[src/rtl/HighLevelControl_pkg.sv]
// rtl/HighLevelControl_pkg.sv - ALU operation, decode/execute entry and stage state types.
// Entry source-address fields exist only when ID_EX_FORWARD_EN is defined.
package HighLevelControl;

  localparam int ID_EX_WIDTH          = 32;
  localparam int ID_EX_REG_ADDR_WIDTH = 5;

  typedef enum logic [3:0] {
    ADD  = 4'd0,
    SUB  = 4'd1,
    AND  = 4'd2,
    OR   = 4'd3,
    XOR  = 4'd4,
    SLL  = 4'd5,
    SRL  = 4'd6,
    SRA  = 4'd7,
    SLT  = 4'd8,
    SLTU = 4'd9
  } aluOperation;

  typedef enum logic [1:0] {
    EMPTY = 2'd0,
    ONE   = 2'd1,
    TWO   = 2'd2
  } idExState;

  typedef struct packed {
    aluOperation                     ctrl;
    logic [ID_EX_WIDTH-1:0]          opA;
    logic [ID_EX_WIDTH-1:0]          opB;
    logic [ID_EX_REG_ADDR_WIDTH-1:0] rdAddr;
    logic                            regWrite;
`ifdef ID_EX_FORWARD_EN
    logic [ID_EX_REG_ADDR_WIDTH-1:0] rs1Addr;
    logic [ID_EX_REG_ADDR_WIDTH-1:0] rs2Addr;
    logic                            useImm;
`endif
  } idExEntry;

  function automatic logic [ID_EX_WIDTH-1:0] resolve_op_b(
    input logic                   use_imm,
    input logic [ID_EX_WIDTH-1:0] imm,
    input logic [ID_EX_WIDTH-1:0] rs2_val
  );
    return use_imm ? imm : rs2_val;
  endfunction

  // Reset image presented on the ALU inputs: ADD with zero operands.
  function automatic idExEntry id_ex_reset_entry();
    idExEntry e;
    e      = '0;
    e.ctrl = ADD;
    return e;
  endfunction

endpackage

[src/rtl/id_ex_stage_operand_snoop.sv]
// rtl/id_ex_stage_operand_snoop.sv - writeback snoop comparator/mux for one entry (ID_EX_FORWARD_EN only).
`ifdef ID_EX_FORWARD_EN
module operand_snoop #(
  parameter int WIDTH          = 32,
  parameter int REG_ADDR_WIDTH = 5
) (
  input  logic [REG_ADDR_WIDTH-1:0] rs1Addr,
  input  logic [REG_ADDR_WIDTH-1:0] rs2Addr,
  input  logic                      useImm,
  input  logic [WIDTH-1:0]          opAIn,
  input  logic [WIDTH-1:0]          opBIn,
  input  logic                      WbRegWrite,
  input  logic [REG_ADDR_WIDTH-1:0] WbRdAddr,
  input  logic [WIDTH-1:0]          WbData,
  output logic [WIDTH-1:0]          opAOut,
  output logic [WIDTH-1:0]          opBOut
);

  logic wb_live;
  logic hit_a;
  logic hit_b;

  // x0 is hardwired, so a write to it never forwards.
  assign wb_live = WbRegWrite && (WbRdAddr != '0);
  assign hit_a   = wb_live && (WbRdAddr == rs1Addr);
  assign hit_b   = wb_live && (WbRdAddr == rs2Addr) && !useImm;

  assign opAOut  = hit_a ? WbData : opAIn;
  assign opBOut  = hit_b ? WbData : opBIn;

endmodule
`endif

[src/rtl/id_ex_stage.sv]
// rtl/id_ex_stage.sv - two-entry skid-buffered decode-to-execute stage feeding the ALU.
// Define ID_EX_FORWARD_EN to add writeback snooping on captured and held operands.
module id_ex_stage
  import HighLevelControl::*;
#(
  parameter int WIDTH          = ID_EX_WIDTH,
  parameter int REG_ADDR_WIDTH = ID_EX_REG_ADDR_WIDTH
) (
  input  logic                      clk,
  input  logic                      reset,
  input  logic                      DecValid,
  output logic                      DecReady,
  input  aluOperation               DecALUCtrl,
  input  logic [WIDTH-1:0]          DecRs1Val,
  input  logic [WIDTH-1:0]          DecRs2Val,
  input  logic [WIDTH-1:0]          DecImm,
  input  logic                      DecUseImm,
  input  logic [REG_ADDR_WIDTH-1:0] DecRs1Addr,
  input  logic [REG_ADDR_WIDTH-1:0] DecRs2Addr,
  input  logic [REG_ADDR_WIDTH-1:0] DecRdAddr,
  input  logic                      DecRegWrite,
  input  logic                      Flush,
  output logic                      ExValid,
  input  logic                      ExReady,
  output aluOperation               ALUCtrl,
  output logic [WIDTH-1:0]          ALUOpA,
  output logic [WIDTH-1:0]          ALUOpB,
  output logic [REG_ADDR_WIDTH-1:0] ExRdAddr,
  output logic                      ExRegWrite
`ifdef ID_EX_FORWARD_EN
  ,
  input  logic                      WbRegWrite,
  input  logic [REG_ADDR_WIDTH-1:0] WbRdAddr,
  input  logic [WIDTH-1:0]          WbData
`endif
);

  idExState state_q, state_d;
  idExEntry head_q, head_d, skid_q, skid_d;
  idExEntry cap_raw, cap, head_s, skid_s;
  logic     accept, drain;

  always_comb begin
    cap_raw          = '0;
    cap_raw.ctrl     = DecALUCtrl;
    cap_raw.opA      = DecRs1Val;
    cap_raw.opB      = resolve_op_b(DecUseImm, DecImm, DecRs2Val);
    cap_raw.rdAddr   = DecRdAddr;
    cap_raw.regWrite = DecRegWrite;
`ifdef ID_EX_FORWARD_EN
    cap_raw.rs1Addr  = DecRs1Addr;
    cap_raw.rs2Addr  = DecRs2Addr;
    cap_raw.useImm   = DecUseImm;
`endif
  end

`ifdef ID_EX_FORWARD_EN
  logic [WIDTH-1:0] cap_opa, cap_opb, head_opa, head_opb, skid_opa, skid_opb;

  operand_snoop #(.WIDTH(WIDTH), .REG_ADDR_WIDTH(REG_ADDR_WIDTH)) u_snoop_cap (
    .rs1Addr(cap_raw.rs1Addr), .rs2Addr(cap_raw.rs2Addr), .useImm(cap_raw.useImm),
    .opAIn(cap_raw.opA), .opBIn(cap_raw.opB),
    .WbRegWrite(WbRegWrite), .WbRdAddr(WbRdAddr), .WbData(WbData),
    .opAOut(cap_opa), .opBOut(cap_opb)
  );

  operand_snoop #(.WIDTH(WIDTH), .REG_ADDR_WIDTH(REG_ADDR_WIDTH)) u_snoop_head (
    .rs1Addr(head_q.rs1Addr), .rs2Addr(head_q.rs2Addr), .useImm(head_q.useImm),
    .opAIn(head_q.opA), .opBIn(head_q.opB),
    .WbRegWrite(WbRegWrite), .WbRdAddr(WbRdAddr), .WbData(WbData),
    .opAOut(head_opa), .opBOut(head_opb)
  );

  operand_snoop #(.WIDTH(WIDTH), .REG_ADDR_WIDTH(REG_ADDR_WIDTH)) u_snoop_skid (
    .rs1Addr(skid_q.rs1Addr), .rs2Addr(skid_q.rs2Addr), .useImm(skid_q.useImm),
    .opAIn(skid_q.opA), .opBIn(skid_q.opB),
    .WbRegWrite(WbRegWrite), .WbRdAddr(WbRdAddr), .WbData(WbData),
    .opAOut(skid_opa), .opBOut(skid_opb)
  );

  always_comb begin
    cap        = cap_raw;
    cap.opA    = cap_opa;
    cap.opB    = cap_opb;
    head_s     = head_q;
    head_s.opA = head_opa;
    head_s.opB = head_opb;
    skid_s     = skid_q;
    skid_s.opA = skid_opa;
    skid_s.opB = skid_opb;
  end
`else
  logic unused_rs_addr;
  assign unused_rs_addr = ^{DecRs1Addr, DecRs2Addr};

  assign cap    = cap_raw;
  assign head_s = head_q;
  assign skid_s = skid_q;
`endif

  // Ready depends only on registered state, so ExReady never reaches DecReady.
  assign DecReady = !reset && (state_q != TWO);
  assign ExValid  = (state_q != EMPTY);
  assign accept   = DecValid && DecReady;
  assign drain    = ExValid && ExReady;

  always_comb begin
    state_d = state_q;
    head_d  = (state_q != EMPTY) ? head_s : head_q;
    skid_d  = (state_q == TWO)   ? skid_s : skid_q;
    if (Flush) begin
      state_d = EMPTY;
    end else begin
      unique case (state_q)
        EMPTY: begin
          if (accept) begin
            head_d  = cap;
            state_d = ONE;
          end
        end
        ONE: begin
          if (accept && drain) begin
            head_d  = cap;
          end else if (accept) begin
            skid_d  = cap;
            state_d = TWO;
          end else if (drain) begin
            state_d = EMPTY;
          end
        end
        TWO: begin
          if (drain) begin
            head_d  = skid_s;
            state_d = ONE;
          end
        end
        default: state_d = EMPTY;
      endcase
    end
  end

  always_ff @(posedge clk) begin
    if (reset) begin
      state_q <= EMPTY;
      head_q  <= id_ex_reset_entry();
      skid_q  <= id_ex_reset_entry();
    end else begin
      state_q <= state_d;
      head_q  <= head_d;
      skid_q  <= skid_d;
    end
  end

  assign ALUCtrl    = head_q.ctrl;
  assign ALUOpA     = head_q.opA;
  assign ALUOpB     = head_q.opB;
  assign ExRdAddr   = head_q.rdAddr;
  assign ExRegWrite = head_q.regWrite;

endmodule
[config.mk]
export PLATFORM = asap7
export DESIGN_NAME = id_ex_stage
export DESIGN_NICKNAME = d
export VERILOG_FILES = /design/src/rtl/HighLevelControl_pkg.sv /design/src/rtl/id_ex_stage_operand_snoop.sv /design/src/rtl/id_ex_stage.sv
export SDC_FILE = /design/constraint.sdc
export NUM_CORES = 1
export LEC_CHECK = 0
export BUFFER_PORTS_ARGS = -buffer_cell BUFx2_ASAP7_75t_R
export CAP_MARGIN = 25
export CORE_ASPECT_RATIO = 1.75
export CORE_MARGIN = 1
export CORE_UTILIZATION = 25
export CORNER = BC
export CTS_CLUSTER_SIZE = 30
export DETAILED_ROUTE_END_ITERATION = 16
export PLACE_DENSITY = 0.47
export SYNTH_ARGS = -nofsm -noshare
export SYNTH_HDL_FRONTEND = slang
export SYNTH_SLANG_ARGS = --single-unit
[constraint.sdc]
# times in ps, capacitances in fF
create_clock -name clk -period 274 [get_ports clk]
set_clock_uncertainty 10 [all_clocks]
set_input_delay 82.2 -clock clk [delete_from_list [all_inputs] [get_ports clk]]
set_output_delay 82.2 -clock clk [all_outputs]
set_load 0.5 [all_outputs]
[asap7_excerpts/config.mk]
# From asap7/config.mk (excerpt)
# The design's config.mk overrides what is set with ?=.
export DONT_USE_CELLS          = *x1p*_ASAP7* *xp*_ASAP7*
export DONT_USE_CELLS          += SDF* ICG*
export IO_PLACER_H             ?= M4
export IO_PLACER_V             ?= M5
export PLACE_DENSITY ?= 0.60
export MIN_ROUTING_LAYER       ?= M2
export MIN_CLK_ROUTING_LAYER   ?= M4
export MAX_ROUTING_LAYER       ?= M7
[asap7_excerpts/tech.lef]
# From asap7/lef/asap7_tech_1x_201209.lef (excerpt)
LAYER M2
  TYPE ROUTING ;
  DIRECTION HORIZONTAL ;
  WIDTH 0.018 ;
  PITCH 0.045 0.036 ;
END M2
LAYER M3
  TYPE ROUTING ;
  DIRECTION VERTICAL ;
  PITCH 0.036 ;
  WIDTH 0.018 ;
END M3
LAYER M4
  TYPE ROUTING ;
  DIRECTION HORIZONTAL ;
  PITCH 0.048 ;
  WIDTH 0.024 ;
END M4
LAYER M5
  TYPE ROUTING ;
  DIRECTION VERTICAL ;
  PITCH 0.048 ;
  WIDTH 0.024 ;
END M5
LAYER M6
  TYPE ROUTING ;
  DIRECTION HORIZONTAL ;
  PITCH 0.064 ;
  WIDTH 0.032 ;
END M6
LAYER M7
  TYPE ROUTING ;
  DIRECTION VERTICAL ;
  PITCH 0.064 ;
  WIDTH 0.032 ;
  TYPE ROUTING ;
  DIRECTION VERTICAL ;
END M7
# From asap7/lef/asap7sc7p5t_28_R_1x_220121a.lef (excerpt)
SITE asap7sc7p5t
  CLASS CORE ;
  SIZE 0.054 BY 0.270 ;
END asap7sc7p5t
[asap7_excerpts/setRC.tcl]
# From asap7/setRC.tcl (excerpt)
# kohm/um and fF/um, for estimates until the routed wires are extracted.
set_layer_rc -layer M2 -resistance 4.62311E-02 -capacitance 1.84542E-01
set_layer_rc -layer M3 -resistance 3.63251E-02 -capacitance 1.53955E-01
set_layer_rc -layer M4 -resistance 2.03083E-02 -capacitance 1.89434E-01
set_layer_rc -layer M5 -resistance 1.93005E-02 -capacitance 1.71593E-01
set_layer_rc -layer M6 -resistance 1.18619E-02 -capacitance 1.76146E-01
set_layer_rc -layer M7 -resistance 1.25311E-02 -capacitance 1.47030E-01
set_wire_rc -signal -resistance 3.23151E-02 -capacitance 1.73323E-01
set_wire_rc -clock -resistance 5.13971E-02 -capacitance 1.44549E-01
[asap7_excerpts/cells.lib]
/* Parts of the Liberty data used for synthesis and timing (excerpt, values as in the source). It
   holds, for a selection of cell families, the type with the most instances after synthesis of run
   1. Some cells of the worst setup path after layout of run 1 are included. Some of that path's
   arcs have their delay table, with only the index points near the path's slews and loads. The
   other tables are samples, cut to their first index points. All files have the units and
   conditions of the first. Other cells, attributes and tables are omitted. */
/* asap7/lib/NLDM/asap7sc7p5t_INVBUF_RVT_FF_nldm_220122.lib.gz */
library (asap7sc7p5t_INVBUF_RVT_FF_nldm_211120) {
  delay_model : table_lookup;
  capacitive_load_unit (1,ff);
  leakage_power_unit : "1pW";
  time_unit : "1ps";
  voltage_unit : "1V";
  nom_temperature : 0;
  nom_voltage : 0.77;
  operating_conditions (PVT_0P77V_0C) {
    process : 1;
    temperature : 0;
    voltage : 0.77;
  }
  lu_table_template (delay_template_7x7_x1) {
    variable_1 : input_net_transition;
    variable_2 : total_output_net_capacitance;
  }
  cell (BUFx2_ASAP7_75t_R) {
    area : 0.0729;
    pin (Y) {
      direction : output;
      function : "A";
      timing () {
        related_pin : "A";
        timing_sense : positive_unate;
        timing_type : combinational;
        cell_rise (delay_template_7x7_x1) {
          index_1 ("5, 10");
          index_2 ("1.44, 2.88, 5.76");
          values ( \
            "12.833, 15.1458, 19.2469", \
            "14.375, 16.6819, 20.7855" \
          );
        }
      }
    }
    pin (A) {
      direction : input;
      capacitance : 0.577042;
      rise_capacitance : 0.577042;
      fall_capacitance : 0.576706;
    }
  }
  cell (INVx1_ASAP7_75t_R) {
    area : 0.04374;
    leakage_power () {
      value : 32.6162;
    }
    pin (Y) {
      direction : output;
      function : "!A";
    }
    pin (A) {
      direction : input;
      capacitance : 0.683716;
      rise_capacitance : 0.683678;
      fall_capacitance : 0.683716;
    }
  }
}
/* asap7/lib/NLDM/asap7sc7p5t_OA_RVT_FF_nldm_211120.lib.gz */
library (asap7sc7p5t_OA_RVT_FF_nldm_211120) {
  power_lut_template (power_template_7x7_x1) {
    variable_1 : input_transition_time;
    variable_2 : total_output_net_capacitance;
  }
  cell (OA211x2_ASAP7_75t_R) {
    area : 0.11664;
    leakage_power () {
      value : 109.87;
    }
    pin (Y) {
      direction : output;
      function : "(A1 * B * C) + (A2 * B * C)";
      internal_power () {
        related_pin : "C";
        when : "(!A1 * A2 * B)";
        rise_power (power_template_7x7_x1) {
          index_1 ("5, 10");
          index_2 ("1.44, 2.88, 5.76");
          values ( \
            "0.241871, 0.248194, 0.257926", \
            "0.239628, 0.245737, 0.255553" \
          );
        }
      }
    }
    pin (A1) {
      direction : input;
      capacitance : 0.541166;
      rise_capacitance : 0.536639;
      fall_capacitance : 0.541166;
    }
    pin (A2) {
      direction : input;
      capacitance : 0.570419;
      rise_capacitance : 0.570067;
      fall_capacitance : 0.570419;
    }
    pin (B) {
      direction : input;
      capacitance : 0.437017;
      rise_capacitance : 0.437017;
      fall_capacitance : 0.430291;
    }
    pin (C) {
      direction : input;
      capacitance : 0.447261;
      rise_capacitance : 0.447261;
      fall_capacitance : 0.439142;
    }
  }
}
/* asap7/lib/NLDM/asap7sc7p5t_SIMPLE_RVT_FF_nldm_211120.lib.gz */
library (asap7sc7p5t_SIMPLE_RVT_FF_nldm_250407) {
  lu_table_template (delay_template_7x7) {
    variable_1 : input_net_transition;
    variable_2 : total_output_net_capacitance;
  }
  cell (AND2x2_ASAP7_75t_R) {
    area : 0.08748;
    pin (Y) {
      direction : output;
      function : "(A * B)";
      timing () {
        related_pin : "B";
        timing_sense : positive_unate;
        timing_type : combinational;
        cell_rise (delay_template_7x7) {
          index_1 ("10, 20");
          index_2 ("1.44, 2.88, 5.76");
          values ( \
            "16.0074, 18.5079, 22.8394", \
            "18.674, 21.1732, 25.5252" \
          );
        }
      }
    }
    pin (A) {
      direction : input;
      capacitance : 0.565527;
      rise_capacitance : 0.565527;
      fall_capacitance : 0.554236;
    }
    pin (B) {
      direction : input;
      capacitance : 0.577011;
      rise_capacitance : 0.576139;
      fall_capacitance : 0.577011;
    }
  }
  cell (AND3x1_ASAP7_75t_R) {
    area : 0.08748;
    cell_leakage_power : 64.4823;
    leakage_power () {
      value : 64.4823;
    }
    pin (Y) {
      direction : output;
      function : "(A * B * C)";
    }
    pin (A) {
      direction : input;
      capacitance : 0.653322;
      rise_capacitance : 0.652422;
      fall_capacitance : 0.653322;
    }
    pin (B) {
      direction : input;
      capacitance : 0.612447;
      rise_capacitance : 0.612447;
      fall_capacitance : 0.601276;
    }
    pin (C) {
      direction : input;
      capacitance : 0.645417;
      rise_capacitance : 0.645417;
      fall_capacitance : 0.633478;
    }
  }
  cell (NAND2x2_ASAP7_75t_R) {
    area : 0.1458;
    pin (Y) {
      direction : output;
      function : "(!A) + (!B)";
      timing () {
        related_pin : "B";
        timing_sense : negative_unate;
        timing_type : combinational;
        cell_rise (delay_template_7x7) {
          index_1 ("20, 40");
          index_2 ("1.44, 2.88");
          values ( \
            "10.1703, 12.9648", \
            "13.4707, 17.103" \
          );
        }
      }
    }
    pin (A) {
      direction : input;
      capacitance : 2.09909;
      rise_capacitance : 2.09909;
      fall_capacitance : 2.03619;
    }
    pin (B) {
      direction : input;
      capacitance : 2.22176;
      rise_capacitance : 2.21795;
      fall_capacitance : 2.22176;
    }
  }
}
/* asap7/lib/NLDM/asap7sc7p5t_SEQ_RVT_FF_nldm_220123.lib */
library (asap7sc7p5t_SEQ_RVT_FF_nldm_220123) {
  lu_table_template (delay_template_7x7) {
    variable_1 : input_net_transition;
    variable_2 : total_output_net_capacitance;
  }
  power_lut_template (passive_power_template_7x1) {
    variable_1 : input_transition_time;
  }
  cell (DFFHQNx1_ASAP7_75t_R) {
    area : 0.2916;
    leakage_power () {
      value : 150.698;
    }
    pin (QN) {
      direction : output;
      function : "IQN";
      timing () {
        related_pin : "CLK";
        timing_sense : non_unate;
        timing_type : rising_edge;
        cell_rise (delay_template_7x7) {
          index_1 ("10, 20");
          index_2 ("1.44, 2.88, 5.76");
          values ( \
            "38.6193, 44.0722, 53.2093", \
            "41.225, 46.6707, 55.7888" \
          );
        }
      }
    }
    pin (CLK) {
      direction : input;
      capacitance : 0.52201;
      rise_capacitance : 0.517449;
      fall_capacitance : 0.52201;
      internal_power () {
        when : "(!D * !QN)";
        fall_power (passive_power_template_7x1) {
          index_1 ("5, 10");
          values ( \
            "0.729938, 0.724046" \
          );
        }
      }
    }
    pin (D) {
      direction : input;
      capacitance : 0.62135;
      rise_capacitance : 0.62135;
      fall_capacitance : 0.619256;
    }
    ff (IQN,IQNN) {
      clocked_on : "CLK";
      next_state : "!D";
    }
  }
}
# == Cells and area after synthesis of run 1, for the excerpt's cell types ==
# synth_cells_by_type
cell,n,total_area_um2
INVx1,154,6.736
DFFHQNx1,150,43.740
OA211x2,106,12.364
AND3x1,85,7.436
BUFx2,75,5.468
AND2x2,33,2.887
types not in the excerpt (16),327,37.427
all cells,930,116.057

# == Slew, load and delay along the final worst setup path of run 1 ==
# Loads are pin plus wire capacitance. Wire resistance can move a delay away from a plain table lookup.
# layout_launch
kind,flip-flop to output port
launch_clock_arrival_ps,59.9
# layout_arcs
cell,arc,edge_in_out,input_wire_delay_ps,in_slew_ps,load_cap_fF,cell_delay_ps
DFFHQNx1,CLK to QN,rise to rise,0.0,11.8,5.69,53.2
INVx2,A to Y,rise to fall,0.4,42.6,4.82,16.6
NAND2x2,B to Y,fall to rise,0.4,22.7,1.64,11.0
AND2x2,B to Y,rise to rise,0.1,11.9,1.03,15.8
BUFx2,A to Y,rise to rise,0.2,7.2,0.84,12.5
# layout_capture
t_arrival_ps,170.1
required_ps,181.8
slack_ps,11.7

==> metrics.txt, run 1 <==
# TYPE chip_impl_metric gauge
chip_impl_metric{name="required",unit="ps"} 182
chip_impl_metric{name="floorplan.core_area",unit="um2"} 461
chip_impl_metric{name="synthArstFlopShare",unit="%"} 0
chip_impl_metric{name="numClockSinks",unit=""} 150
chip_impl_metric{name="postSynthRegisterBits",unit=""} 150
chip_impl_metric{name="synth_xor_area_share",unit="%"} 0
chip_impl_metric{name="dieHeight",unit="um"} 30.5
chip_impl_metric{name="grt_first_pass_wirelength",unit="um"} 4630
chip_impl_metric{name="grt_util_m2",unit="%"} 13.4
chip_impl_metric{name="synth-compound-area-share",unit="%"} 30.9
chip_impl_metric{name="worst-r2r-setup-slack",unit="ps"} 37
chip_impl_metric{name="synth_fa_ha_area_share",unit="%"} 0
chip_impl_metric{name="m3_length",unit="um"} 1500
chip_impl_metric{name="initial_core_util",unit="%"} 25.2
chip_impl_metric{name="synthesis.yosys.warnings",unit=""} 1
chip_impl_metric{name="finalWorstPathRequiredPeriod",unit="ps"} 262
chip_impl_metric{name="timing_hold_violations_final",unit=""} 0
chip_impl_metric{name="synthesis.instances",unit=""} 930
chip_impl_info{name="rsz0062_at_grt",value="false"} 1
chip_impl_metric{name="wirelength_m2",unit="um"} 1130
chip_impl_metric{name="number_of_cells_traversed_by_the_worst_register_to_register_path",unit=""} 8
chip_impl_metric{name="routedWlPerCell",unit="um"} 2.33
chip_impl_info{name="rr_endpoint",value="ALUOpB[22]$_SDFFE_PP0P_"} 1
chip_impl_metric{name="slew_viol_final",unit=""} 0
chip_impl_metric{name="max-vdd-ir-drop",unit="V"} 0.00675
chip_impl_metric{name="drive_gt1_share",unit="%"} 41.7
chip_impl_metric{name="final_nets",unit=""} 1207
chip_impl_metric{name="dr_total_vias",unit=""} 9029
chip_impl_info{name="timing.hold.worst.class",value="input port to flop"} 1
chip_impl_info{name="setup.worst_path.start_class",value="flop"} 1
chip_impl_metric{name="grt_use_m3",unit="%"} 13.4
chip_impl_metric{name="drt_first_pass_iters",unit=""} 4
chip_impl_metric{name="overflow",unit=""} 0
chip_impl_metric{name="totalNegativeSetupSlack",unit="ps"} 0
chip_impl_metric{name="post-place-cells",unit=""} 1273
chip_impl_info{name="worstHoldEndpoint",value="skid_q[45]$_SDFFE_PP0P_"} 1
chip_impl_metric{name="dp_hpwl",unit="um"} 2080
chip_impl_metric{name="cts-root-to-sink-buffers",unit=""} 2
chip_impl_metric{name="setup_violations",unit=""} 0
chip_impl_info{name="synth.area.top_cells",value="DFFHQNx1_ASAP7_75t_R, OA211x2_ASAP7_75t_R, AOI221x1_ASAP7_75t_R"} 1
chip_impl_info{name="critical_path_class",value="flop to primary output"} 1
chip_impl_metric{name="hold-path-cell-count",unit=""} 2
chip_impl_info{name="synth_top_cell_by_area",value="DFFHQNx1_ASAP7_75t_R"} 1
chip_impl_metric{name="std_cell_rows",unit=""} 105
chip_impl_metric{name="cts.htree.levels",unit=""} 4
chip_impl_metric{name="post_synth_num_cell_types",unit=""} 22
chip_impl_metric{name="finalWeightedCongestion",unit=""} 0.522
chip_impl_metric{name="synth_simple_gate_area_share",unit="%"} 18.2
chip_impl_metric{name="areaGrowthSynthToFinish",unit="%"} 21.3
chip_impl_metric{name="finalWirelength",unit="um"} 3040
chip_impl_metric{name="die-width",unit="um"} 18.3
chip_impl_metric{name="timing.final.crit_share",unit="%"} 95.7
chip_impl_metric{name="timing.critical_path.fanout_max",unit=""} 5
chip_impl_metric{name="m4_wirelength",unit="um"} 313
chip_impl_metric{name="insertion_delay",unit="ps"} 64
chip_impl_info{name="clock_tree_from_tritoncts",value="done"} 1
chip_impl_info{name="gr_peak_layer",value="M2"} 1
chip_impl_info{name="clk_root_buffer_cell",value="BUFx8_ASAP7_75t_R"} 1
chip_impl_metric{name="worst_slew_pin_slew",unit="ps"} 115
chip_impl_metric{name="global_route_track_usage_on_m4",unit="%"} 3.30
chip_impl_metric{name="n_diodes",unit=""} 0
chip_impl_metric{name="i_o_pin_cnt",unit=""} 198
chip_impl_metric{name="post_detailed_route_via_to_cell_ratio",unit=""} 6.90
chip_impl_info{name="synth_comb_area_leader",value="compound AO/OA/AOI/OAI gates"} 1
chip_impl_info{name="worst_hold_startpoint",value="DecRs1Val[7]"} 1
chip_impl_metric{name="cp.arrival",unit="ps"} 170
chip_impl_metric{name="proportion_of_synthesized_chip_area_in_sequential_cells",unit="%"} 37.7
chip_impl_metric{name="clkSlewWorstSetupHoldPaths",unit="ps"} 12
chip_impl_metric{name="postSynthNetCount",unit=""} 1052
chip_impl_metric{name="drc_errors",unit=""} 0
chip_impl_metric{name="synth_area_per_cell",unit="um2"} 0.125
chip_impl_info{name="crit_path_end_kind",value="primary output"} 1
chip_impl_metric{name="leakage_power",unit="uW"} 0.0906
chip_impl_metric{name="drt.antenna.violating_nets",unit=""} 0
chip_impl_info{name="regToRegStartpoint",value="state_q[0]$_SDFFE_PP0P_"} 1
chip_impl_metric{name="die_area",unit="um2"} 558
chip_impl_metric{name="timing.max_cap.violations",unit=""} 0
chip_impl_metric{name="maximum_number_of_pins_on_one_net_before_global_route_repair",unit=""} 65
chip_impl_info{name="yosys_most_used_dff",value="DFFHQNx1_ASAP7_75t_R"} 1
chip_impl_metric{name="drtIter0Drc",unit=""} 269
chip_impl_metric{name="power-per-cell-area",unit="nW/um2"} 15500
chip_impl_metric{name="cts_hold_buffers_added",unit=""} 0
chip_impl_metric{name="port_buffers",unit=""} 187
chip_impl_metric{name="vias_in_the_first_global_route",unit=""} 8427
chip_impl_metric{name="cts_made_buffers",unit=""} 17
chip_impl_metric{name="synthesis.area",unit="um2"} 116
chip_impl_metric{name="achievable-frequency",unit="GHz"} 3.81
chip_impl_info{name="synth.top_cells.by_count",value="INVx1_ASAP7_75t_R, DFFHQNx1_ASAP7_75t_R, OA211x2_ASAP7_75t_R, AND3x1_ASAP7_75t_R, NAND2x1_ASAP7_75t_R"} 1
chip_impl_info{name="run_status",value="complete, no violations"} 1
chip_impl_metric{name="track_usage",unit="%"} 6.58
chip_impl_metric{name="layoutNonFillerInstCount",unit=""} 1308
chip_impl_info{name="yosysMostFrequentCell",value="INVx1_ASAP7_75t_R"} 1
chip_impl_metric{name="synth_top_area_share",unit="%"} 37.7
chip_impl_metric{name="timing.max_slew.rel_slack",unit="%"} 64.0
-- per-layer routing --
| layer | vias to the layer above | share of wire (%) |
|---|---|---|
| M1 | 3560 | - |
| M2 | 4925 | 37 |
| M3 | 452 | 49 |
| M4 | 92 | 10 |
| M5 | 0 | 3.4 |
| M6 | 0 | 0 |
| M7 | - | 0 |
-- cells in the final DEF, fill, tap and decap left out, drive strengths merged, types with 33 or more instances in the layout --
| master | n |
|---|---|
| BUF | 255 |
| AND2 | 33 |
| AND4 | 33 |
| OA211 | 106 |
| AO21 | 65 |
| OA21 | 43 |
| AOI221 | 42 |
| INV | 165 |
| AND3 | 85 |
| DFFHQN | 150 |
| NAND2 | 79 |
-- registers in the layout, summed over array words and instances, names as in the netlist --
name / cells
ALUOpA: 32
ExRegWrite: 1
ExRdAddr: 5
state_q: 2
skid_q: 74
ALUCtrl: 4
ALUOpB: 32
-- cells by family (layout without fill, tap and decap cells) --
family	Yosys count	in the layout
flops	150	150
simple gates	235	235
buf+inv	255	423
compound gates	290	290
-- report_power, final --
part           switching (uW)  internal, uW  total (uW)
Sequential               7.10           856         863
Combinational             113           126         239
Clock                     446           631        1080
-- final cells by class --
class / instances / area (um2)
Fill cell: 2167 / 320
Tap cell: 210 / 6.12
Multi-Input combinational cell: 525 / 57.1
Timing Repair Buffer: 236 / 19.3
Inverter: 155 / 6.84
Sequential cell: 150 / 43.8
Clock inverter: 13 / 2.04
Clock buffer: 19 / 5.66
-- worst max-delay path by stage --
stage | start | to | slack [ps]
floorplan | state_q[1]$_SDFFE_PP0P_ | DecReady | 29
global placement | ExReady | ExRdAddr[0]$_SDFFE_PP0P_ | 10
detailed placement | ExReady | ExRdAddr[0]$_SDFFE_PP0P_ | 10
CTS | state_q[1]$_SDFFE_PP0P_ | DecReady | 5
global route | state_q[1]$_SDFFE_PP0P_ | DecReady | 3
finish | state_q[1]$_SDFFE_PP0P_ | DecReady | 12
-- metrics by stage --
stage	utilization [%]	hold slack, ps	area [um2]	setup WS, ps	total power [uW]
2_1_floorplan	-	41.7	116	29.5	1050
6_report	30.6	29.5	141	11.7	2180
5_1_grt	30.6	25.7	141	3.31	2240
3_3_place_gp	28.8	42.9	133	10.1	1130
4_1_cts	30.6	22.7	141	5.40	2200
3_5_place_dp	28.8	43.1	133	9.93	1130
-- critical path, stage by stage (launching register included) --
cell	delay, ps
DFFHQNx1_ASAP7_75t_R	53
INVx2_ASAP7_75t_R	17
NAND2x2_ASAP7_75t_R	11
AND2x2_ASAP7_75t_R	16
BUFx2_ASAP7_75t_R	13
-- repair_timing --
action | CTS | global route
gates resized for setup | 4 | 0
setup buffers | 3 | 0
endpoints found under the setup margin | 2 | 0
Note: power is estimated with default switching activity, not from simulation.
==> run 2, diff against run 1 <==
Settings changed: CTS_BUF_LIST set to BUFx16f_ASAP7_75t_R.
==> run 2 against run 1 <==
  * Total power down 0.99%
  * Largest power group unchanged
  * Register-to-register slack gained 2 ps
  * Global-route usage barely moved
  * Clock power is essentially flat
  * Routed wire length fell by 0.13%
  * Die area is the same
==> metrics.txt, run 2 (synthesis gave the netlist of run 1 again) <==
# TYPE chip_impl_metric gauge
chip_impl_info{name="run_status",value="complete, no violations"} 1
chip_impl_metric{name="timing.max_slew.rel_slack",unit="%"} 62.5
chip_impl_metric{name="number_of_cells_traversed_by_the_worst_register_to_register_path",unit=""} 6
chip_impl_metric{name="timing.max_cap.violations",unit=""} 0
chip_impl_metric{name="dr_total_vias",unit=""} 8985
chip_impl_metric{name="worst_hold_slack",unit="ps"} 41.4
chip_impl_metric{name="grt_first_pass_wirelength",unit="um"} 4620
chip_impl_metric{name="die-width",unit="um"} 18.3
chip_impl_metric{name="overflow",unit=""} 0
chip_impl_metric{name="dieHeight",unit="um"} 30.5
chip_impl_metric{name="finalWeightedCongestion",unit=""} 0.522
chip_impl_metric{name="required",unit="ps"} 182
chip_impl_metric{name="final_nets",unit=""} 1205
chip_impl_metric{name="totalNegativeSetupSlack",unit="ps"} 0
chip_impl_metric{name="initial_core_util",unit="%"} 25.2
chip_impl_metric{name="cts-root-to-sink-buffers",unit=""} 2
chip_impl_info{name="leading_cell_types_in_the_layout_fill_and_taps_excluded",value="BUFx2_ASAP7_75t_R, INVx1_ASAP7_75t_R, DFFHQNx1_ASAP7_75t_R, OA211x2_ASAP7_75t_R, AND3x1_ASAP7_75t_R"} 1
chip_impl_metric{name="drc_errors",unit=""} 0
chip_impl_metric{name="dp_hpwl",unit="um"} 2080
chip_impl_info{name="rsz0062_at_grt",value="false"} 1
chip_impl_info{name="setup.worst_path.start_class",value="flop"} 1
chip_impl_metric{name="critical_path_cell_count",unit=""} 3
chip_impl_info{name="timing.critical_path.cells",value="BUFx4f > NAND2x1 > BUFx2"} 1
chip_impl_metric{name="area_used_by_multi_input_combinational_logic",unit="um2"} 57.1
chip_impl_metric{name="vias_in_the_first_global_route",unit=""} 8407
chip_impl_metric{name="maximum_number_of_pins_on_one_net_before_global_route_repair",unit=""} 65
chip_impl_metric{name="post_detailed_route_via_to_cell_ratio",unit=""} 6.88
chip_impl_metric{name="path_buf_inv",unit=""} 2
chip_impl_metric{name="timing.final.crit_share",unit="%"} 94.9
chip_impl_info{name="critical_path_class",value="flop to primary output"} 1
chip_impl_info{name="clock_tree_from_tritoncts",value="done"} 1
chip_impl_info{name="crit_path_end_kind",value="primary output"} 1
chip_impl_metric{name="n_diodes",unit=""} 0
chip_impl_info{name="clk_root_buffer_cell",value="BUFx16f_ASAP7_75t_R"} 1
chip_impl_metric{name="std_cell_rows",unit=""} 105
chip_impl_metric{name="drt.antenna.violating_nets",unit=""} 0
chip_impl_info{name="slowest_stage",value="DFFHQNx2_ASAP7_75t_R"} 1
chip_impl_metric{name="clkSlewWorstSetupHoldPaths",unit="ps"} 11
chip_impl_metric{name="i_o_pin_cnt",unit=""} 198
chip_impl_metric{name="drt_first_pass_iters",unit=""} 4
chip_impl_metric{name="floorplan.core_area",unit="um2"} 461
chip_impl_metric{name="track_usage",unit="%"} 6.57
chip_impl_metric{name="worst_slew_pin_slew",unit="ps"} 120
chip_impl_metric{name="timing_hold_violations_final",unit=""} 0
chip_impl_metric{name="finalWirelength",unit="um"} 3040
chip_impl_metric{name="achievable-frequency",unit="GHz"} 3.85
chip_impl_metric{name="drive_gt1_share",unit="%"} 41.6
chip_impl_metric{name="timing.critical_path.fanout_max",unit=""} 32
chip_impl_info{name="timing.hold.worst.class",value="input port to flop"} 1
chip_impl_metric{name="port_buffers",unit=""} 187
chip_impl_metric{name="post-place-cells",unit=""} 1273
chip_impl_info{name="register_with_the_most_flip_flops",value="skid_q"} 1
chip_impl_metric{name="leakage_power",unit="uW"} 0.0901
chip_impl_metric{name="pre_cts_slack",unit="ps"} 9.93
chip_impl_metric{name="cts.htree.levels",unit=""} 4
chip_impl_metric{name="fill_cells",unit=""} 2167
chip_impl_metric{name="setup_violations",unit=""} 0
chip_impl_metric{name="finalWorstPathRequiredPeriod",unit="ps"} 260
chip_impl_metric{name="slew_viol_final",unit=""} 0
chip_impl_metric{name="drtIter0Drc",unit=""} 261
chip_impl_metric{name="areaGrowthSynthToFinish",unit="%"} 21.0
chip_impl_metric{name="max-vdd-ir-drop",unit="V"} 0.00779
chip_impl_metric{name="seqCellArea",unit="um2"} 43.8
chip_impl_metric{name="routedWlPerCell",unit="um"} 2.33
chip_impl_metric{name="insertion_delay",unit="ps"} 49
chip_impl_metric{name="layoutNonFillerInstCount",unit=""} 1306
chip_impl_metric{name="die_area",unit="um2"} 558
chip_impl_metric{name="max_incr_delay_on_cp",unit="ps"} 57
chip_impl_metric{name="cp.arrival",unit="ps"} 168
chip_impl_info{name="critical-path-top-delay-family",value="flip-flops"} 1
chip_impl_metric{name="numClockSinks",unit=""} 150
chip_impl_metric{name="hold-path-cell-count",unit=""} 2
chip_impl_metric{name="cts_made_buffers",unit=""} 17
chip_impl_metric{name="power-per-cell-area",unit="nW/um2"} 15400
chip_impl_metric{name="worst_slack",unit="ps"} 14.1
chip_impl_info{name="layout_commonest_cell",value="BUFx2_ASAP7_75t_R"} 1
chip_impl_metric{name="flip_flop_count_of_the_largest_register_after_layout",unit=""} 74
-- run 2: cell count changes in the layout (fill, tap and decap cells not counted), sizes merged --
cell | previous run | this run
BUF | 255 | 251
INV | 165 | 167
-- run 2: worst register-to-register path: cells and delay by family (launching register included) --
family,cells,stage delay [ps]
buf+inv,3,85
compound gates,2,72
flops,1,53
simple gates,1,11
-- run 2: metrics by stage --
stage | total power, uW | utilization (%) | area (um2)
after CTS | 2180 | 30.5 | 140
after global placement | 1130 | 28.8 | 133
after global routing | 2220 | 30.5 | 140
after detailed placement | 1130 | 28.8 | 133
final | 2160 | 30.5 | 140
after floorplan | 1050 | - | 116
-- run 2: area by class of cell --
class	count	area share, %
Clock buffer	17	3.88
Clock inverter	15	1.54
Inverter	155	4.87
Multi-Input combinational cell	525	40.7
Sequential cell	150	31.2
Tap cell	210	4.36
Timing Repair Buffer	234	13.5
-- run 2: layer usage --
metal	vias to the layer above	wire, um	global-route usage [%]	share of wire, %
M1	3556	-	-	-
M2	4887	1130	13.3	37
M3	452	1500	13.4	49
M4	90	314	3.37	10
M5	0	98	1.96	3.2
M6	0	0	0	0
M7	-	0	0	0
-- run 2: what timing repair did --
action	in CTS	in global routing
endpoints found under the setup margin	2	0
hold endpoints to repair	0	0
hold buffers	0	0
gates resized for setup	2	0
setup buffers	1	0
-- run 2: path summary, 6_finish.rpt --
kind                                 from                      end  slack, ps
setup / recovery  state_q[0]$_SDFFE_PP0P_                  ExValid         14
hold / removal               DecRs1Val[7]  skid_q[45]$_SDFFE_PP0P_         41
setup reg to reg  state_q[1]$_SDFFE_PP0P_  ALUOpA[29]$_SDFFE_PP0P_         39
hold reg to reg   ALUOpB[22]$_SDFFE_PP0P_  ALUOpB[22]$_SDFFE_PP0P_         43
-- run 2: report_power, final --
group	internal (uW)	total (uW)	leakage, uW	switching, uW
logic	125	237	0.0586	112
clock network	610	1060	0.00674	446
registers	856	864	0.0247	7.78
==> run 3, diff against run 2 <==
Settings changed: ABC_CLOCK_PERIOD_IN_PS set to 220, PLACE_DENSITY 0.47 to 0.48.
Clock period 274 ps to 220 ps, I/O delays scaled along.
==> run 3 against run 2 <==
  * The flow now finishes with violations (setup timing)
  * Non-clock buffer count increased by 34
  * Register-to-register slack got worse by 50 ps
  * Global-route usage about the same
  * First-iteration DRC count decreased by 4.2%
  * Clock-buffer cell count increased by 1
  * Final cell count increased by 2.6%
  * Critical path type is now flop to flop
==> metrics.txt, run 3 (synthesis gave the netlist of run 1 again) <==
# TYPE chip_impl_metric gauge
chip_impl_metric{name="drt_first_pass_iters",unit=""} 4
chip_impl_info{name="rr_endpoint",value="ALUOpA[9]$_SDFFE_PP0P_"} 1
chip_impl_metric{name="path_buf_inv",unit=""} 4
chip_impl_metric{name="final_nets",unit=""} 1239
chip_impl_metric{name="timing.final.crit_share",unit="%"} 105
chip_impl_metric{name="clkSlewWorstSetupHoldPaths",unit="ps"} 12
chip_impl_metric{name="m4_wirelength",unit="um"} 254
chip_impl_metric{name="power.share.switching",unit="%"} 26.1
chip_impl_metric{name="number_of_cells_traversed_by_the_worst_register_to_register_path",unit=""} 8
chip_impl_metric{name="cell_internal_power",unit="uW"} 2050
chip_impl_info{name="violations_in_the_final_reports",value="setup timing"} 1
chip_impl_info{name="rsz0062_at_grt",value="true"} 1
chip_impl_metric{name="die_area",unit="um2"} 558
chip_impl_metric{name="initial_core_util",unit="%"} 25.2
chip_impl_metric{name="finalWeightedCongestion",unit=""} 0.519
chip_impl_info{name="register_with_the_most_flip_flops",value="skid_q"} 1
chip_impl_metric{name="worst_slack",unit="ps"} -11.8
chip_impl_metric{name="dr_total_vias",unit=""} 9096
chip_impl_info{name="leading_cell_types_in_the_layout_fill_and_taps_excluded",value="BUFx2_ASAP7_75t_R, INVx1_ASAP7_75t_R, DFFHQNx1_ASAP7_75t_R, OA211x2_ASAP7_75t_R, AND3x1_ASAP7_75t_R"} 1
chip_impl_metric{name="required",unit="ps"} 246
chip_impl_metric{name="track_usage",unit="%"} 6.52
chip_impl_metric{name="cts-root-to-sink-buffers",unit=""} 2
chip_impl_metric{name="timing.max_slew.rel_slack",unit="%"} 66.4
chip_impl_metric{name="hold-path-cell-count",unit=""} 2
chip_impl_info{name="timing.critical_path.cells",value="BUFx3 > BUFx6f > NOR2x1 > OR5x2 > BUFx6f > BUFx6f > AOI221x1 > OA21x2"} 1
chip_impl_metric{name="i_o_pin_cnt",unit=""} 198
chip_impl_info{name="clock_tree_from_tritoncts",value="done"} 1
chip_impl_info{name="worstHoldEndpoint",value="skid_q[66]$_SDFFE_PP0P_"} 1
chip_impl_info{name="timing.hold.worst.class",value="input port to flop"} 1
chip_impl_metric{name="cts_hold_buffers_added",unit=""} 0
chip_impl_metric{name="routedWlPerCell",unit="um"} 2.31
chip_impl_metric{name="n_diodes",unit=""} 0
chip_impl_metric{name="max-vdd-ir-drop",unit="V"} 0.00904
chip_impl_metric{name="flip_flop_count_of_the_largest_register_after_layout",unit=""} 74
chip_impl_metric{name="timing.max_cap.violations",unit=""} 0
chip_impl_metric{name="power-per-cell-area",unit="nW/um2"} 18800
chip_impl_metric{name="drt.antenna.violating_nets",unit=""} 0
chip_impl_metric{name="std_cell_rows",unit=""} 105
chip_impl_metric{name="die-width",unit="um"} 18.3
chip_impl_metric{name="cts_made_buffers",unit=""} 17
chip_impl_metric{name="numClockSinks",unit=""} 150
chip_impl_info{name="clk_root_buffer_cell",value="BUFx16f_ASAP7_75t_R"} 1
chip_impl_metric{name="cp.arrival",unit="ps"} 258
chip_impl_metric{name="leakage_power",unit="uW"} 0.101
chip_impl_info{name="crit_top_cell",value="BUFx6f_ASAP7_75t_R"} 1
chip_impl_metric{name="drive_gt1_share",unit="%"} 43.6
chip_impl_metric{name="post-place-cells",unit=""} 1289
chip_impl_metric{name="insertion_delay",unit="ps"} 54
chip_impl_metric{name="drc_errors",unit=""} 0
chip_impl_metric{name="grt_first_pass_wirelength",unit="um"} 4600
chip_impl_metric{name="share_clk_of_total_power",unit="%"} 49.5
chip_impl_metric{name="maximum_number_of_pins_on_one_net_before_global_route_repair",unit=""} 81
chip_impl_metric{name="areaGrowthSynthToFinish",unit="%"} 26.9
chip_impl_metric{name="worst-r2r-setup-slack",unit="ps"} -12
chip_impl_metric{name="layoutNonFillerInstCount",unit=""} 1340
chip_impl_metric{name="netSwitchingPower",unit="uW"} 724
chip_impl_metric{name="port_buffers",unit=""} 187
chip_impl_metric{name="post_detailed_route_via_to_cell_ratio",unit=""} 6.79
chip_impl_info{name="slowest_stage",value="DFFHQNx2_ASAP7_75t_R"} 1
chip_impl_metric{name="overflow",unit=""} 0
chip_impl_metric{name="p_comb_share",unit="%"} 11.7
chip_impl_info{name="layout_commonest_cell",value="BUFx2_ASAP7_75t_R"} 1
chip_impl_metric{name="slew_viol_final",unit=""} 0
chip_impl_info{name="run_status",value="finished, violations left"} 1
chip_impl_info{name="regToRegStartpoint",value="state_q[0]$_SDFFE_PP0P_"} 1
chip_impl_metric{name="wirelength_m2",unit="um"} 1220
chip_impl_metric{name="dieHeight",unit="um"} 30.5
chip_impl_metric{name="totalNegativeSetupSlack",unit="ps"} -497
chip_impl_info{name="crit_path_end_kind",value="flop"} 1
chip_impl_metric{name="achievable-frequency",unit="GHz"} 4.31
chip_impl_metric{name="vias_in_the_first_global_route",unit=""} 8418
chip_impl_metric{name="drtIter0Drc",unit=""} 250
chip_impl_info{name="critical-path-top-delay-family",value="buffers and inverters"} 1
chip_impl_metric{name="floorplan.core_area",unit="um2"} 461
chip_impl_metric{name="worst_slew_pin_slew",unit="ps"} 108
chip_impl_metric{name="setup_violations",unit=""} 80
chip_impl_metric{name="timing.critical_path.fanout_max",unit=""} 8
chip_impl_metric{name="finalWirelength",unit="um"} 3090
chip_impl_info{name="critical_path_class",value="flop to flop"} 1
chip_impl_metric{name="relative_contribution_of_sequential_cells_to_total_power",unit="%"} 38.8
chip_impl_info{name="setup.worst_path.start_class",value="flop"} 1
chip_impl_info{name="top_signal_layer_used",value="M5"} 1
chip_impl_metric{name="max_incr_delay_on_cp",unit="ps"} 46
chip_impl_metric{name="timing_hold_violations_final",unit=""} 0
chip_impl_metric{name="m3_length",unit="um"} 1510
chip_impl_metric{name="dp_hpwl",unit="um"} 2070
chip_impl_metric{name="finalWorstPathRequiredPeriod",unit="ps"} 232
chip_impl_metric{name="cts.htree.levels",unit=""} 4
chip_impl_info{name="worst_hold_startpoint",value="DecRs1Val[28]"} 1
## run 3: what timing repair did
action / in CTS / in global routing
gates cloned: 2 / 7
setup endpoints to repair: 2 / 131
setup buffers: 7 / 4
pin swaps: 1 / 4
gates resized for setup: 14 / 25
## run 3: area by class of cell
type	instances	area [um2]
clock buffers	18	5.77
clock inverters	14	2.41
fillers	2158	314
inverters	155	6.84
multi-input cells	525	57.2
flip-flops and latches	150	43.8
well taps	210	6.12
repair buffers	268	25.1
## run 3: metrics by stage
step                      worst slack, ps  instance area, um2  util (%)  hold WS [ps]  total power, uW
final                               -11.8                 147      32.0          23.3             2770
after detailed placement            -19.1                 135      29.4          42.9             1420
after global routing                -16.7                 147      32.0          22.4             2850
after CTS                           -13.9                 145      31.5          22.1             2790
after global placement              -18.7                 135      29.4          42.9             1420
after floorplan                      3.57                 116         -          41.7             1310
## run 3: worst max-delay path by stage
| stage | cells past startpoint | startpoint | end | slack [ps] |
|---|---|---|---|---|
| detailed placement | 7 | ExReady | ALUOpA[28]$_SDFFE_PP0P_ | -19 |
| CTS | 4 | state_q[0]$_SDFFE_PP0P_ | DecReady | -14 |
| floorplan | 5 | state_q[1]$_SDFFE_PP0P_ | DecReady | 4 |
| global placement | 7 | ExReady | ALUCtrl[1]$_SDFFE_PP0P_ | -19 |
| global route | 8 | state_q[0]$_SDFFE_PP0P_ | ALUOpA[3]$_SDFFE_PP0P_ | -17 |
| finish | 8 | state_q[0]$_SDFFE_PP0P_ | ALUOpA[9]$_SDFFE_PP0P_ | -12 |
## run 3: layer usage
layer,vias to the layer above,GRT usage [%]
M6,0,0
M3,424,13.0
M2,4953,13.8
M5,0,2.27
M4,95,2.69
M1,3624,-
M7,-,0
## run 3: power by group through the flow
stage	clock network, uW	logic, uW	registers [uW]
6_report	1370	326	1080
5_1_grt	1430	345	1070
3_3_place_gp	0	308	1110
4_1_cts	1400	321	1080
2_1_floorplan	0	206	1110
3_5_place_dp	0	309	1110
